### src/rtl/imem_port_arbiter.sv
// imem_port_arbiter
//   Shares the single port of the instruction memory between the fetch stage
//   (reads) and the program loader (writes). One requester is granted per
//   cycle; the loader normally wins a collision, but after MAX_BURST
//   consecutive loader grants with fetch waiting, fetch is forced through.
//   Fetch data is captured one cycle after the grant, with a valid strobe.
//
//   Optional feature: define IMEM_ARB_STATS_EN to add saturating 16-bit
//   grant/stall counters (stat_fetch, stat_load, stat_stall).
//
//   Reset is synchronous and active-low (rst).
//   MAX_BURST must lie in 1..7 so that it fits the 3-bit burst counter.

module imem_port_arbiter #(
   parameter int ADDR_W    = 5,
   parameter int DATA_W    = 32,
   parameter int MAX_BURST = 4
) (
   input  logic              clk,
   input  logic              rst,
   // fetch (read) requester
   input  logic              fetch_req,
   input  logic [ADDR_W-1:0] fetch_addr,
   output logic              fetch_gnt,
   output logic              fetch_valid,
   output logic [DATA_W-1:0] fetch_rdata,
   // loader (write) requester
   input  logic              load_req,
   input  logic [ADDR_W-1:0] load_addr,
   input  logic [DATA_W-1:0] load_data,
   output logic              load_gnt,
   // memory port
   output logic              mem_we,
   output logic [ADDR_W-1:0] mem_addr,
   output logic [DATA_W-1:0] mem_wdata,
   input  logic [DATA_W-1:0] mem_rdata,
`ifdef IMEM_ARB_STATS_EN
   output logic [15:0]       stat_fetch,
   output logic [15:0]       stat_load,
   output logic [15:0]       stat_stall,
`endif
   output logic [2:0]        burst_cnt_o
);

   localparam logic [2:0] MAX_CNT = 3'(MAX_BURST);

   // previous cycle's winner
   typedef enum logic [1:0] {
      IDLE    = 2'd0,
      GRANT_F = 2'd1,
      GRANT_L = 2'd2
   } state_t;

   state_t              state_reg;
   state_t              state_next;

   logic [2:0]          burst_cnt_reg;
   logic [2:0]          burst_cnt_next;
   logic                burst_sat;

   logic                fetch_valid_reg;
   logic [DATA_W-1:0]   fetch_rdata_reg;

   // last address/data driven on the port, so the port holds when idle
   logic [ADDR_W-1:0]   addr_hold_reg;
   logic [DATA_W-1:0]   wdata_hold_reg;

   assign burst_sat = (burst_cnt_reg == MAX_CNT);

   // FSM state register: remembers who won last cycle
   always_ff @(posedge clk) begin
      if (!rst) begin
         state_reg <= IDLE;
      end else begin
         state_reg <= state_next;
      end
   end

   // Grant decision and next state. A loader burst can only have built up
   // when the loader also won the previous cycle; after an idle cycle or a
   // fetch grant the burst counter is known to be zero, so a collision there
   // always goes to the loader.
   always_comb begin
      fetch_gnt  = 1'b0;
      load_gnt   = 1'b0;
      state_next = IDLE;
      if (rst) begin
         if (fetch_req && load_req) begin
            case (state_reg)
               GRANT_L: begin
                  if (burst_sat) begin
                     fetch_gnt = 1'b1;
                  end else begin
                     load_gnt = 1'b1;
                  end
               end
               default: begin
                  load_gnt = 1'b1;
               end
            endcase
         end else if (fetch_req) begin
            fetch_gnt = 1'b1;
         end else if (load_req) begin
            load_gnt = 1'b1;
         end

         if (fetch_gnt) begin
            state_next = GRANT_F;
         end else if (load_gnt) begin
            state_next = GRANT_L;
         end else begin
            state_next = IDLE;
         end
      end
   end

   // Starvation counter: counts loader wins while fetch is waiting
   always_comb begin
      burst_cnt_next = burst_cnt_reg;
      if (!fetch_req || fetch_gnt) begin
         burst_cnt_next = 3'd0;
      end else if (load_gnt && !burst_sat) begin
         burst_cnt_next = burst_cnt_reg + 3'd1;
      end
   end

   // Starvation counter register
   always_ff @(posedge clk) begin
      if (!rst) begin
         burst_cnt_reg <= 3'd0;
      end else begin
         burst_cnt_reg <= burst_cnt_next;
      end
   end

   // Memory port drive: granted requester's address, else hold the last one
   always_comb begin
      mem_we    = 1'b0;
      mem_addr  = addr_hold_reg;
      mem_wdata = wdata_hold_reg;
      if (!rst) begin
         mem_addr  = '0;
         mem_wdata = '0;
      end else if (fetch_gnt) begin
         mem_addr = fetch_addr;
      end else if (load_gnt) begin
         mem_we    = 1'b1;
         mem_addr  = load_addr;
         mem_wdata = load_data;
      end
   end

   // Remember what the port last carried so it stays quiet on idle cycles
   always_ff @(posedge clk) begin
      if (!rst) begin
         addr_hold_reg  <= '0;
         wdata_hold_reg <= '0;
      end else begin
         if (fetch_gnt || load_gnt) begin
            addr_hold_reg <= mem_addr;
         end
         if (load_gnt) begin
            wdata_hold_reg <= load_data;
         end
      end
   end

   // Fetch return path: capture read data at the edge closing the grant cycle.
   // The capture happens before any write of the following cycle lands, so a
   // fetch always sees the memory as it was when it was granted.
   always_ff @(posedge clk) begin
      if (!rst) begin
         fetch_valid_reg <= 1'b0;
         fetch_rdata_reg <= '0;
      end else begin
         fetch_valid_reg <= fetch_gnt;
         if (fetch_gnt) begin
            fetch_rdata_reg <= mem_rdata;
         end
      end
   end

   assign fetch_valid = fetch_valid_reg;
   assign fetch_rdata = fetch_rdata_reg;
   assign burst_cnt_o = burst_cnt_reg;

`ifdef IMEM_ARB_STATS_EN
   // event strobes: [0] fetch grant, [1] loader grant, [2] fetch stalled
   logic [2:0] stat_inc;

   // Collect per-cycle events for the statistics counters
   always_comb begin
      stat_inc = {fetch_req & ~fetch_gnt, load_gnt, fetch_gnt};
   end

   genvar gi;
   generate
      for (gi = 0; gi < 3; gi++) begin : g_stat
         logic [15:0] cnt_reg;

         // Saturating event counter
         always_ff @(posedge clk) begin
            if (!rst) begin
               cnt_reg <= 16'd0;
            end else if (stat_inc[gi] && (cnt_reg != 16'hFFFF)) begin
               cnt_reg <= cnt_reg + 16'd1;
            end
         end
      end
   endgenerate

   assign stat_fetch = g_stat[0].cnt_reg;
   assign stat_load  = g_stat[1].cnt_reg;
   assign stat_stall = g_stat[2].cnt_reg;
`endif

   // The two grants can never be asserted together
   a_gnt_exclusive : assert property (@(posedge clk) !(fetch_gnt && load_gnt));

endmodule
### config.mk
export PLATFORM = asap7
export DESIGN_NAME = imem_port_arbiter
export DESIGN_NICKNAME = d
export VERILOG_FILES = /design/src/rtl/imem_port_arbiter.sv
export SDC_FILE = /design/constraint.sdc
export NUM_CORES = 1
export LEC_CHECK = 0
export ABC_AREA = 1
export ABC_CLOCK_PERIOD_IN_PS = 535
export BUFFER_PORTS_ARGS = -buffer_cell BUFx2_ASAP7_75t_R
export CAP_MARGIN = 20
export CORE_MARGIN = 1
export CORE_UTILIZATION = 45
export CORNER = WC
export CTS_CLUSTER_SIZE = 8
export DETAILED_ROUTE_END_ITERATION = 10
export PLACE_DENSITY = 0.75
export SLEW_MARGIN = 0
export SYNTH_ARGS = -nofsm -noshare
export SYNTH_HDL_FRONTEND = slang
export SYNTH_SLANG_ARGS = --single-unit
### constraint.sdc
# times in ps, capacitances in fF
create_clock -name clk -period 535 [get_ports clk]
set_input_delay 53.5 -clock clk [delete_from_list [all_inputs] [get_ports clk]]
set_output_delay 53.5 -clock clk [all_outputs]
set_load 2 [all_outputs]
==> out/results.ini, run 1 <==
[layout]
seqCellArea_um2 = 21.9
stdcell_count = 741
multiInputGateArea_um2 = 23.4
layout_commonest_cell = BUFx2
synthToLayoutAreaGrowth_pct = 51.8
drive_gt1_share_pct = 53.4
nets = 736
num_antenna_cells = 0
num-fill-cells = 510
final_cell_mix = BUFx2, AOI21x1, DFFHQNx1, OAI21x1, INVx1

[critical_path]
cpPeakStageDelay_ps = 104
cp_top_family = buffers and inverters
crit_fanout = 8
crit_chain = NAND2x2 > NOR2x2 > INVx2 > OAI21x1 > BUFx6f > BUFx6f > BUFx3 > AOI21x1 > BUFx3
crit_arrival_ps = 476
r2r_slack_ps = 73
r2r_start = burst_cnt_o[1]
critPathSlowestCell = DFFHQNx1
crit_path_end = mem_wdata[8]
cp.required_ps = 482
cp.buffers_inverters = 5
cp-start-kind = flip-flop
crit_type = flip-flop to output port
startpoint = burst_cnt_o[1]
worst_setup_path_end_kind = output port
regToRegEndpoint = fetch_rdata[29]
crit_cells = 9
r2r_cells = 9

[detailed_routing]
drt-vias-per-instance = 5.81
drc = 0
finalWirelength_mm = 1.20
wl_per_cell_um = 1.62
drtIter0Drc = 40
ant_nets = 0
routed-wl-m4_um = 101
vias = 4304
dr_wl_m3_um = 617
first_pass_iters = 2
m2_length_um = 414

[sta]
max-slew-margin-rel_pct = 28.1
setup_ws_ps = 5.96
fin_crit_sh_pct = 98.9
slew_viol_final = 0
setup_viol = 0
period_needed_ps = 529
rsz0062_at_grt = true
finalClockSkew_ps = 9.13
finalHoldViolCount = 0
worstMarginPinSlew_ps = 230
clock.fmax_ghz = 1.89

[synth]
syn_nets = 435
syn_area_um2 = 50.9
synthTopCellsByArea = DFFHQNx1, AOI21x1, OAI21x1, NAND2x1, INVx1
syn_area_per_cell_um2 = 0.142
netlist_instances = 357
synth_top_area_share_pct = 43.0
yosysTopAreaCell = DFFHQNx1
synth-seq-area-share_pct = 43.0
synth_cell_types = 24
yosys_warnings = 1
ys_ff_latch = 75

[outcome]
status = complete, no violations

[global_routing]
grt_usage_pct = 8.28
grt_start_max_net_pins = 33
overflow = 0
grt_pass1_vias = 4007
grt_pass1_wl_mm = 1.75

[clock_tree]
tritoncts = built
clock_latency_ps = 96
cts-htree-levels = 3
cts.sinks = 75
clkTransAtPathRegs_ps = 58
cts_made_buffers = 9
root_buffer = BUFx2
clockBufferDepth = 2

[floorplan]
io_pins = 154
die_h_um = 12.6
core-area_um2 = 111
die_area_um2 = 160
die_w_um = 12.6
std_cell_rows = 39
start_util_pct = 45.6

[placed_design]
finalWeightedCongestion = 0.545
place_ws_ps = 55.2
dp_hpwl_um = 803
dp.cells = 578
port_buffers = 153

[power]
power_uw = 319
p_per_area_nw_per_um2 = 4140
p_leak_uw = 1.02
ir_drop_mv = 2.77

[min_path]
hp-class = input port to flip-flop

[run]
cap_violations = 0

-- cells by family after synthesis --
family | after synthesis | share of synthesized area (%)
xor+xnor | 1 | 0.315
compound gates | 148 | 33.9
buf+inv | 77 | 11.0
flops | 75 | 43.0
simple gates | 56 | 11.8
-- worst register-to-register path, stage by stage, from the launching register on --
cell      delay (ps)
DFFHQNx1         104
NAND2x2           24
NOR2x2            19
BUFx2             35
NAND2x2           21
AOI21x1           41
BUFx3             55
BUFx2             92
NAND2x2           30
OAI21x1           17
-- synth_stat cells --
| cell type | count |
|---|---|
| NAND2x2 | 11 |
| NOR3x2 | 1 |
| BUFx12f | 4 |
| DFFHQNx1 | 75 |
| NAND2x1 | 30 |
| AND3x1 | 1 |
| INVx4 | 1 |
| AOI21x1 | 82 |
| AND4x2 | 2 |
| NAND3x1 | 2 |
| BUFx5 | 2 |
| INVx3 | 1 |
| BUFx3 | 3 |
| XOR2x2 | 1 |
| NOR2x2 | 1 |
| BUFx2 | 7 |
| BUFx6f | 7 |
| NOR2x1 | 4 |
| INVx1 | 50 |
| BUFx4f | 1 |
| AND2x2 | 4 |
| AO21x1 | 1 |
| INVx2 | 1 |
| OAI21x1 | 65 |
-- worst min path at each step --
stage                                from              end  depth (start not counted)  slack [ps]
final                       mem_rdata[24]  fetch_rdata[24]                          4           9
after global routing        mem_rdata[12]  fetch_rdata[12]                          4        -0.7
after CTS                    mem_rdata[7]   fetch_rdata[7]                          4           2
after detailed placement  fetch_rdata[25]  fetch_rdata[25]                          1          77
after global placement    fetch_rdata[23]  fetch_rdata[23]                          1          76
after floorplan                 fetch_req   burst_cnt_o[2]                          1          57
-- routing by layer --
layer  part of all wire, %  global-route usage (%)
M7                       0                       0
M6                       0                       0
M5                     5.5                    4.15
M4                     8.4                    3.16
M3                      51                    16.0
M2                      35                    17.4
-- where the power goes --
part / internal [uW] / total [uW] / switching, uW
registers: 139 / 145 / 5.90
clock network: 57.6 / 102 / 44.8
logic: 36.4 / 72.0 / 34.9
total: 233 / 319 / 85.6
-- stage by stage --
step | util, % | cell area (um2) | TNS, ps | hold slack (ps)
after floorplan | - | 50.9 | 0 | 57.4
after global placement | 56.1 | 62.5 | 0 | 75.7
after detailed placement | 56.1 | 62.5 | 0 | 76.6
after CTS | 63.2 | 70.4 | 0 | 1.88
after global routing | 69.3 | 77.2 | -332 | -0.735
final | 69.3 | 77.2 | 0 | 9.23
-- layout make-up --
type                            count  share of cell area (%)
Timing Repair Buffer              314                    32.5
Multi-Input combinational cell    205                    30.3
Sequential cell                    75                    28.3
Inverter                           53                    3.14
Tap cell                           78                    2.95
Clock buffer                       16                    2.78
-- repair_timing --
item | in CTS | in global routing
pin swaps | 1 | 17
setup endpoints to repair | 37 | 35
hold buffers | 71 | 20
endpoints found under the hold margin | 70 | 20
setup buffers | 4 | 51
resized for setup | 4 | 40
cloned | 0 | 1
No activity file was read; power rests on OpenSTA's default activity.
==> inputs of run 2 (changes only) <==
--- a/config.mk
+++ b/config.mk
@@ -10,11 +10,11 @@
 export BUFFER_PORTS_ARGS = -buffer_cell BUFx2_ASAP7_75t_R
 export CAP_MARGIN = 20
 export CORE_MARGIN = 1
-export CORE_UTILIZATION = 45
+export CORE_UTILIZATION = 42
 export CORNER = WC
 export CTS_CLUSTER_SIZE = 8
 export DETAILED_ROUTE_END_ITERATION = 10
-export PLACE_DENSITY = 0.75
+export PLACE_DENSITY = 0.71
 export SLEW_MARGIN = 0
 export SYNTH_ARGS = -nofsm -noshare
 export SYNTH_HDL_FRONTEND = slang
==> run 2 against run 1 <==
  * Count of clock-buffer cells in the layout fell by 4
  * Cell count shrank 10%
  * Clock skew shrank 4.0 ps
  * Fmax increased by 2.7%
  * Power fell by 7.1%
  * Via count shrank 13%
  * Non-clock buffer count fell by 75
  * Wire length shrank 15%
  * Hold slack got worse by 5.2 ps
  * Setup slack better by 14 ps
  * Global-route usage fell by 0.52 points
==> out/results.ini, run 2 (synthesized netlist as in run 1, its figures left out) <==
[outcome]
status = complete, no violations

[power]
clkPwrFrac_pct = 30.8
p_per_area_nw_per_um2 = 4240
p_leak_uw = 0.881
power_switching_share_pct = 27.4
switchingPower_uw = 81.2
ir_drop_mv = 2.60
p_int_uw = 215
pwr-share-comb_pct = 20.3
seqPwrFrac_pct = 48.9

[clock_tree]
tritoncts = built
cts-htree-levels = 3
root_buffer = BUFx4
clock_latency_ps = 91
clkTransAtPathRegs_ps = 34
cts_made_buffers = 9
clockBufferDepth = 2
cts.sinks = 75

[placed_design]
finalWeightedCongestion = 0.535
dp_hpwl_um = 771
port_buffers = 153
placed_cell_area_um2 = 62.0
dp.cells = 575

[critical_path]
cp.required_ps = 482
crit_chain = NAND2x2 > NOR2x2 > INVx2 > OAI21x1 > BUFx6f > BUFx3 > INVx3 > NAND2x1 > AOI21x1 > BUFx2
crit_type = flip-flop to output port
regToRegEndpoint = fetch_rdata[26]
r2r_start = state_reg[0]
r2r_slack_ps = 84
crit_fanout = 8
worst_setup_path_end_kind = output port
cpPeakStageDelay_ps = 96
r2r_cells = 7
cp-start-kind = flip-flop
crit_arrival_ps = 462
critPathSlowestCell = DFFHQNx1

[layout]
num_antenna_cells = 0
nets = 661
multiInputGateArea_um2 = 23.4
post-route-util_pct = 59.1
drive_gt1_share_pct = 47.4
synthToLayoutAreaGrowth_pct = 37.5
stdcell_count = 667
final_cell_mix = BUFx2, AOI21x1, DFFHQNx1, OAI21x1, INVx1
num-fill-cells = 581
fin_area_um2 = 69.9
seqCellArea_um2 = 21.9
layout_commonest_cell = BUFx2

[floorplan]
die_area_um2 = 169
die_h_um = 13.0
core-area_um2 = 118
io_pins = 154
die_w_um = 13.0
std_cell_rows = 40
start_util_pct = 43.0

[sta]
setup_viol = 0
fin_crit_sh_pct = 96.3
max-slew-margin-rel_pct = 21.8
setup-tns-final_ps = 0
period_needed_ps = 515
clock.fmax_ghz = 1.94
worstMarginPinSlew_ps = 250
finalHoldViolCount = 0
slew_viol_final = 0
rsz0062_at_grt = true
finalClockSkew_ps = 5.13

[min_path]
hp-class = input port to flip-flop
min_path_cells = 3
hold_end = addr_hold_reg[3]
min_from = load_addr[3]

[detailed_routing]
drc = 0
highest_layer = M5
vias = 3754
drt-vias-per-instance = 5.63
m2_length_um = 377
finalWirelength_mm = 1.02
first_pass_iters = 3
drtIter0Drc = 17
routed-wl-m4_um = 119
wl_per_cell_um = 1.54
dr_wl_m3_um = 446
ant_nets = 0

[global_routing]
grt_usage_pct = 7.76
grt_pass1_wl_mm = 1.69
grt_pass1_vias = 3904
overflow = 0
grt_start_max_net_pins = 34

[run]
cap_violations = 0

[run 2: power groups by stage]
stage / registers [uW] / logic, uW / clock network [uW]
CTS: 145 / 60.3 / 93.6
global placement: 150 / 51.9 / 0
finish: 145 / 60.3 / 91.4
global route: 145 / 63.8 / 97.3
floorplan: 150 / 35.3 / 0
detailed placement: 150 / 52.3 / 0
[run 2: critical path: cells and delay by family (launching register included)]
family | cells | cell delay [ps]
flops | 1 | 96
compound gates | 2 | 36
buf+inv | 5 | 150
simple gates | 3 | 86
[run 2: layer usage]
metal	GRT usage, %	vias to the layer above
M6	0	0
M3	14.0	199
M5	4.50	0
M7	0	-
M2	16.0	1859
M4	4.00	93
M1	-	1603
[run 2: worst max-delay path by stage]
stage	end	slack (ps)	from	cells past startpoint
final	mem_addr[1]	20	burst_cnt_o[1]	10
after global routing	mem_addr[1]	-4	burst_cnt_o[0]	10
after CTS	mem_wdata[25]	6	burst_cnt_o[0]	9
after detailed placement	mem_wdata[7]	57	burst_cnt_o[0]	8
after global placement	mem_wdata[7]	64	burst_cnt_o[0]	8
after floorplan	mem_wdata[25]	158	burst_cnt_o[0]	8
[run 2: final cells by class]
type                    count  area share [%]
clock buffers              12            2.33
clock inverters             3           0.313
inverters                  53            3.46
multi-input cells         205            33.5
flip-flops and latches     75            31.3
well taps                  80            3.34
repair buffers            239            25.8
[run 2: repair_timing]
item / in CTS / in global routing
endpoints found under the hold margin: 67 / 2
setup buffers: 3 / 3
hold buffers: 67 / 2
cloned: 2 / 0
setup endpoints to repair: 32 / 34
resized for setup: 9 / 2
pin swaps: 1 / 4
[run 2: stage by stage]
step                      setup slack [ps]  total power (uW)  hold WS, ps
after detailed placement              57.4               202         76.5
after global placement                64.0               202         75.7
final                                 19.8               297         4.06
after global routing                 -3.90               307        0.331
after CTS                             5.80               299        0.149
after floorplan                        158               185         57.4
==> inputs of run 3 (changes only) <==
--- a/config.mk
+++ b/config.mk
@@ -7,7 +7,7 @@
 export LEC_CHECK = 0
 export ABC_AREA = 1
 export ABC_CLOCK_PERIOD_IN_PS = 535
-export BUFFER_PORTS_ARGS = -buffer_cell BUFx2_ASAP7_75t_R
+export BUFFER_PORTS_ARGS = -buffer_cell BUFx3_ASAP7_75t_R
 export CAP_MARGIN = 20
 export CORE_MARGIN = 1
 export CORE_UTILIZATION = 42
==> run 3 against run 2 <==
  * Die area unchanged
  * Clock power is 36% higher
  * Critical path depth down 2
  * Sequential share of layout area fell by 1.6 points
  * Combinational power rose by 11%
  * Via count grew 3.8%
  * Critical path type unchanged
  * Critical endpoint is now mem_wdata[19]
==> out/results.ini, run 3 (synthesized netlist as in run 1, its figures left out) <==
[layout]
stdcell_count = 677
drive_gt1_share_pct = 48.2
num_antenna_cells = 0
layout_commonest_cell = BUFx3
final_cell_mix = BUFx3, BUFx2, AOI21x1, DFFHQNx1, OAI21x1
nets = 670
synthToLayoutAreaGrowth_pct = 44.9

[floorplan]
io_pins = 154
start_util_pct = 43.0
core-area_um2 = 118
die_h_um = 13.0
die_area_um2 = 169
std_cell_rows = 40
die_w_um = 13.0

[placed_design]
dp.cells = 577
finalWeightedCongestion = 0.535
place_ws_ps = 51.0
dp_hpwl_um = 793
port_buffers = 153

[power]
p_per_area_nw_per_um2 = 4560
pwr-share-comb_pct = 20.0
ir_drop_mv = 3.78
switchingPower_uw = 85.4
seqPwrFrac_pct = 43.1
clkPwrFrac_pct = 36.9
p_leak_uw = 1.02
power_switching_share_pct = 25.4
p_int_uw = 250

[critical_path]
crit_type = flip-flop to output port
cp-start-kind = flip-flop
crit_arrival_ps = 457
crit_fanout = 20
cp_top_family = buffers and inverters
critPathSlowestCell = DFFHQNx1
r2r_slack_ps = 57
worst_setup_path_end_kind = output port
cp.required_ps = 482
cp.buffers_inverters = 4
cpPeakStageDelay_ps = 100
crit_chain = NAND2x2 > NOR2x2 > INVx2 > OAI21x1 > BUFx6f > BUFx4 > AOI21x1 > BUFx3

[min_path]
hp-class = input port to flip-flop

[clock_tree]
cts_made_buffers = 9
root_buffer = BUFx4
tritoncts = built
clkTransAtPathRegs_ps = 38
cts.sinks = 75
clock_latency_ps = 93
cts-htree-levels = 3
clockBufferDepth = 2

[detailed_routing]
dr_wl_m3_um = 476
routed-wl-m4_um = 136
drtIter0Drc = 28
m2_length_um = 365
drc = 0
wl_per_cell_um = 1.54
ant_nets = 0
vias = 3898
first_pass_iters = 3
drt-vias-per-instance = 5.76
finalWirelength_mm = 1.04

[global_routing]
grt_pass1_wl_mm = 1.72
grt_pass1_vias = 3939
grt_start_max_net_pins = 33
overflow = 0
grt_usage_pct = 7.86

[sta]
max-slew-margin-rel_pct = 21.2
clock.fmax_ghz = 1.96
period_needed_ps = 511
setup_ws_ps = 24.3
setup-tns-final_ps = 0
worstMarginPinSlew_ps = 252
rsz0062_at_grt = false
fin_crit_sh_pct = 95.5
finalHoldViolCount = 0
setup_viol = 0
finalClockSkew_ps = 6.99
slew_viol_final = 0

[run]
cap_violations = 0

[outcome]
status = complete, no violations

run 3: changes by cell type in the layout (fill, tap and decap cells not counted), moves of 2 or more:
cell / change
BUFx12f: +3
BUFx2: -142
BUFx24: +2
BUFx3: +153
INVx3: -2
run 3: area by class of cell:
type / count / area [um2]
Multi-Input combinational cell: 205 / 23.4
Tap cell: 80 / 2.33
Fill cell: 590 / 44.7
Timing Repair Buffer: 248 / 21.0
Clock inverter: 2 / 0.175
Sequential cell: 75 / 21.9
Clock buffer: 14 / 2.51
Inverter: 53 / 2.42
run 3: routing by layer:
| layer | global-route usage [%] | vias to the layer above | part of all wire [%] |
|---|---|---|---|
| M1 | - | 1622 | - |
| M2 | 16.1 | 1958 | 35 |
| M3 | 14.5 | 228 | 46 |
| M4 | 4.67 | 90 | 13 |
| M5 | 3.71 | 0 | 6.3 |
| M6 | 0 | 0 | 0 |
| M7 | 0 | - | 0 |
run 3: final timing paths:
| kind | cells past startpoint | startpoint | to |
|---|---|---|---|
| setup / recovery | 8 | burst_cnt_o[0] | mem_wdata[19] |
| hold reg to reg | 1 | fetch_rdata[25] | fetch_rdata[25] |
| setup reg to reg | 10 | burst_cnt_o[0] | fetch_rdata[4] |
| hold / removal | 4 | mem_rdata[22] | fetch_rdata[22] |
run 3: power groups by stage:
stage	registers [uW]	clock network [uW]	logic, uW
after CTS	145	126	66.8
after detailed placement	150	0	58.5
after floorplan	150	0	35.3
after global placement	150	0	58.0
final	145	124	67.1
after global routing	145	130	70.6
run 3: worst register-to-register path: cells and delay by family, from the launching register on:
family / cells / stage delay (ps)
compound gates: 2 / 57
flops: 1 / 100
buf+inv: 4 / 195
simple gates: 4 / 117
run 3: per-stage QoR:
stage,util [%],power (uW),hold slack [ps],instance area (um2)
floorplan,-,185,57.4,50.9
global placement,54.4,208,75.6,64.4
detailed placement,54.4,209,76.3,64.4
CTS,61.6,338,9.67,72.9
global route,62.3,346,3.82,73.7
finish,62.3,336,12.0,73.7
run 3: timing repair:
action	4_1_cts	5_1_grt
hold buffers	71	0
setup buffers	5	7
endpoints found under the hold margin	70	0
gates resized for setup	4	5
pin swaps	1	8
cloned	1	0
setup endpoints to repair	35	34
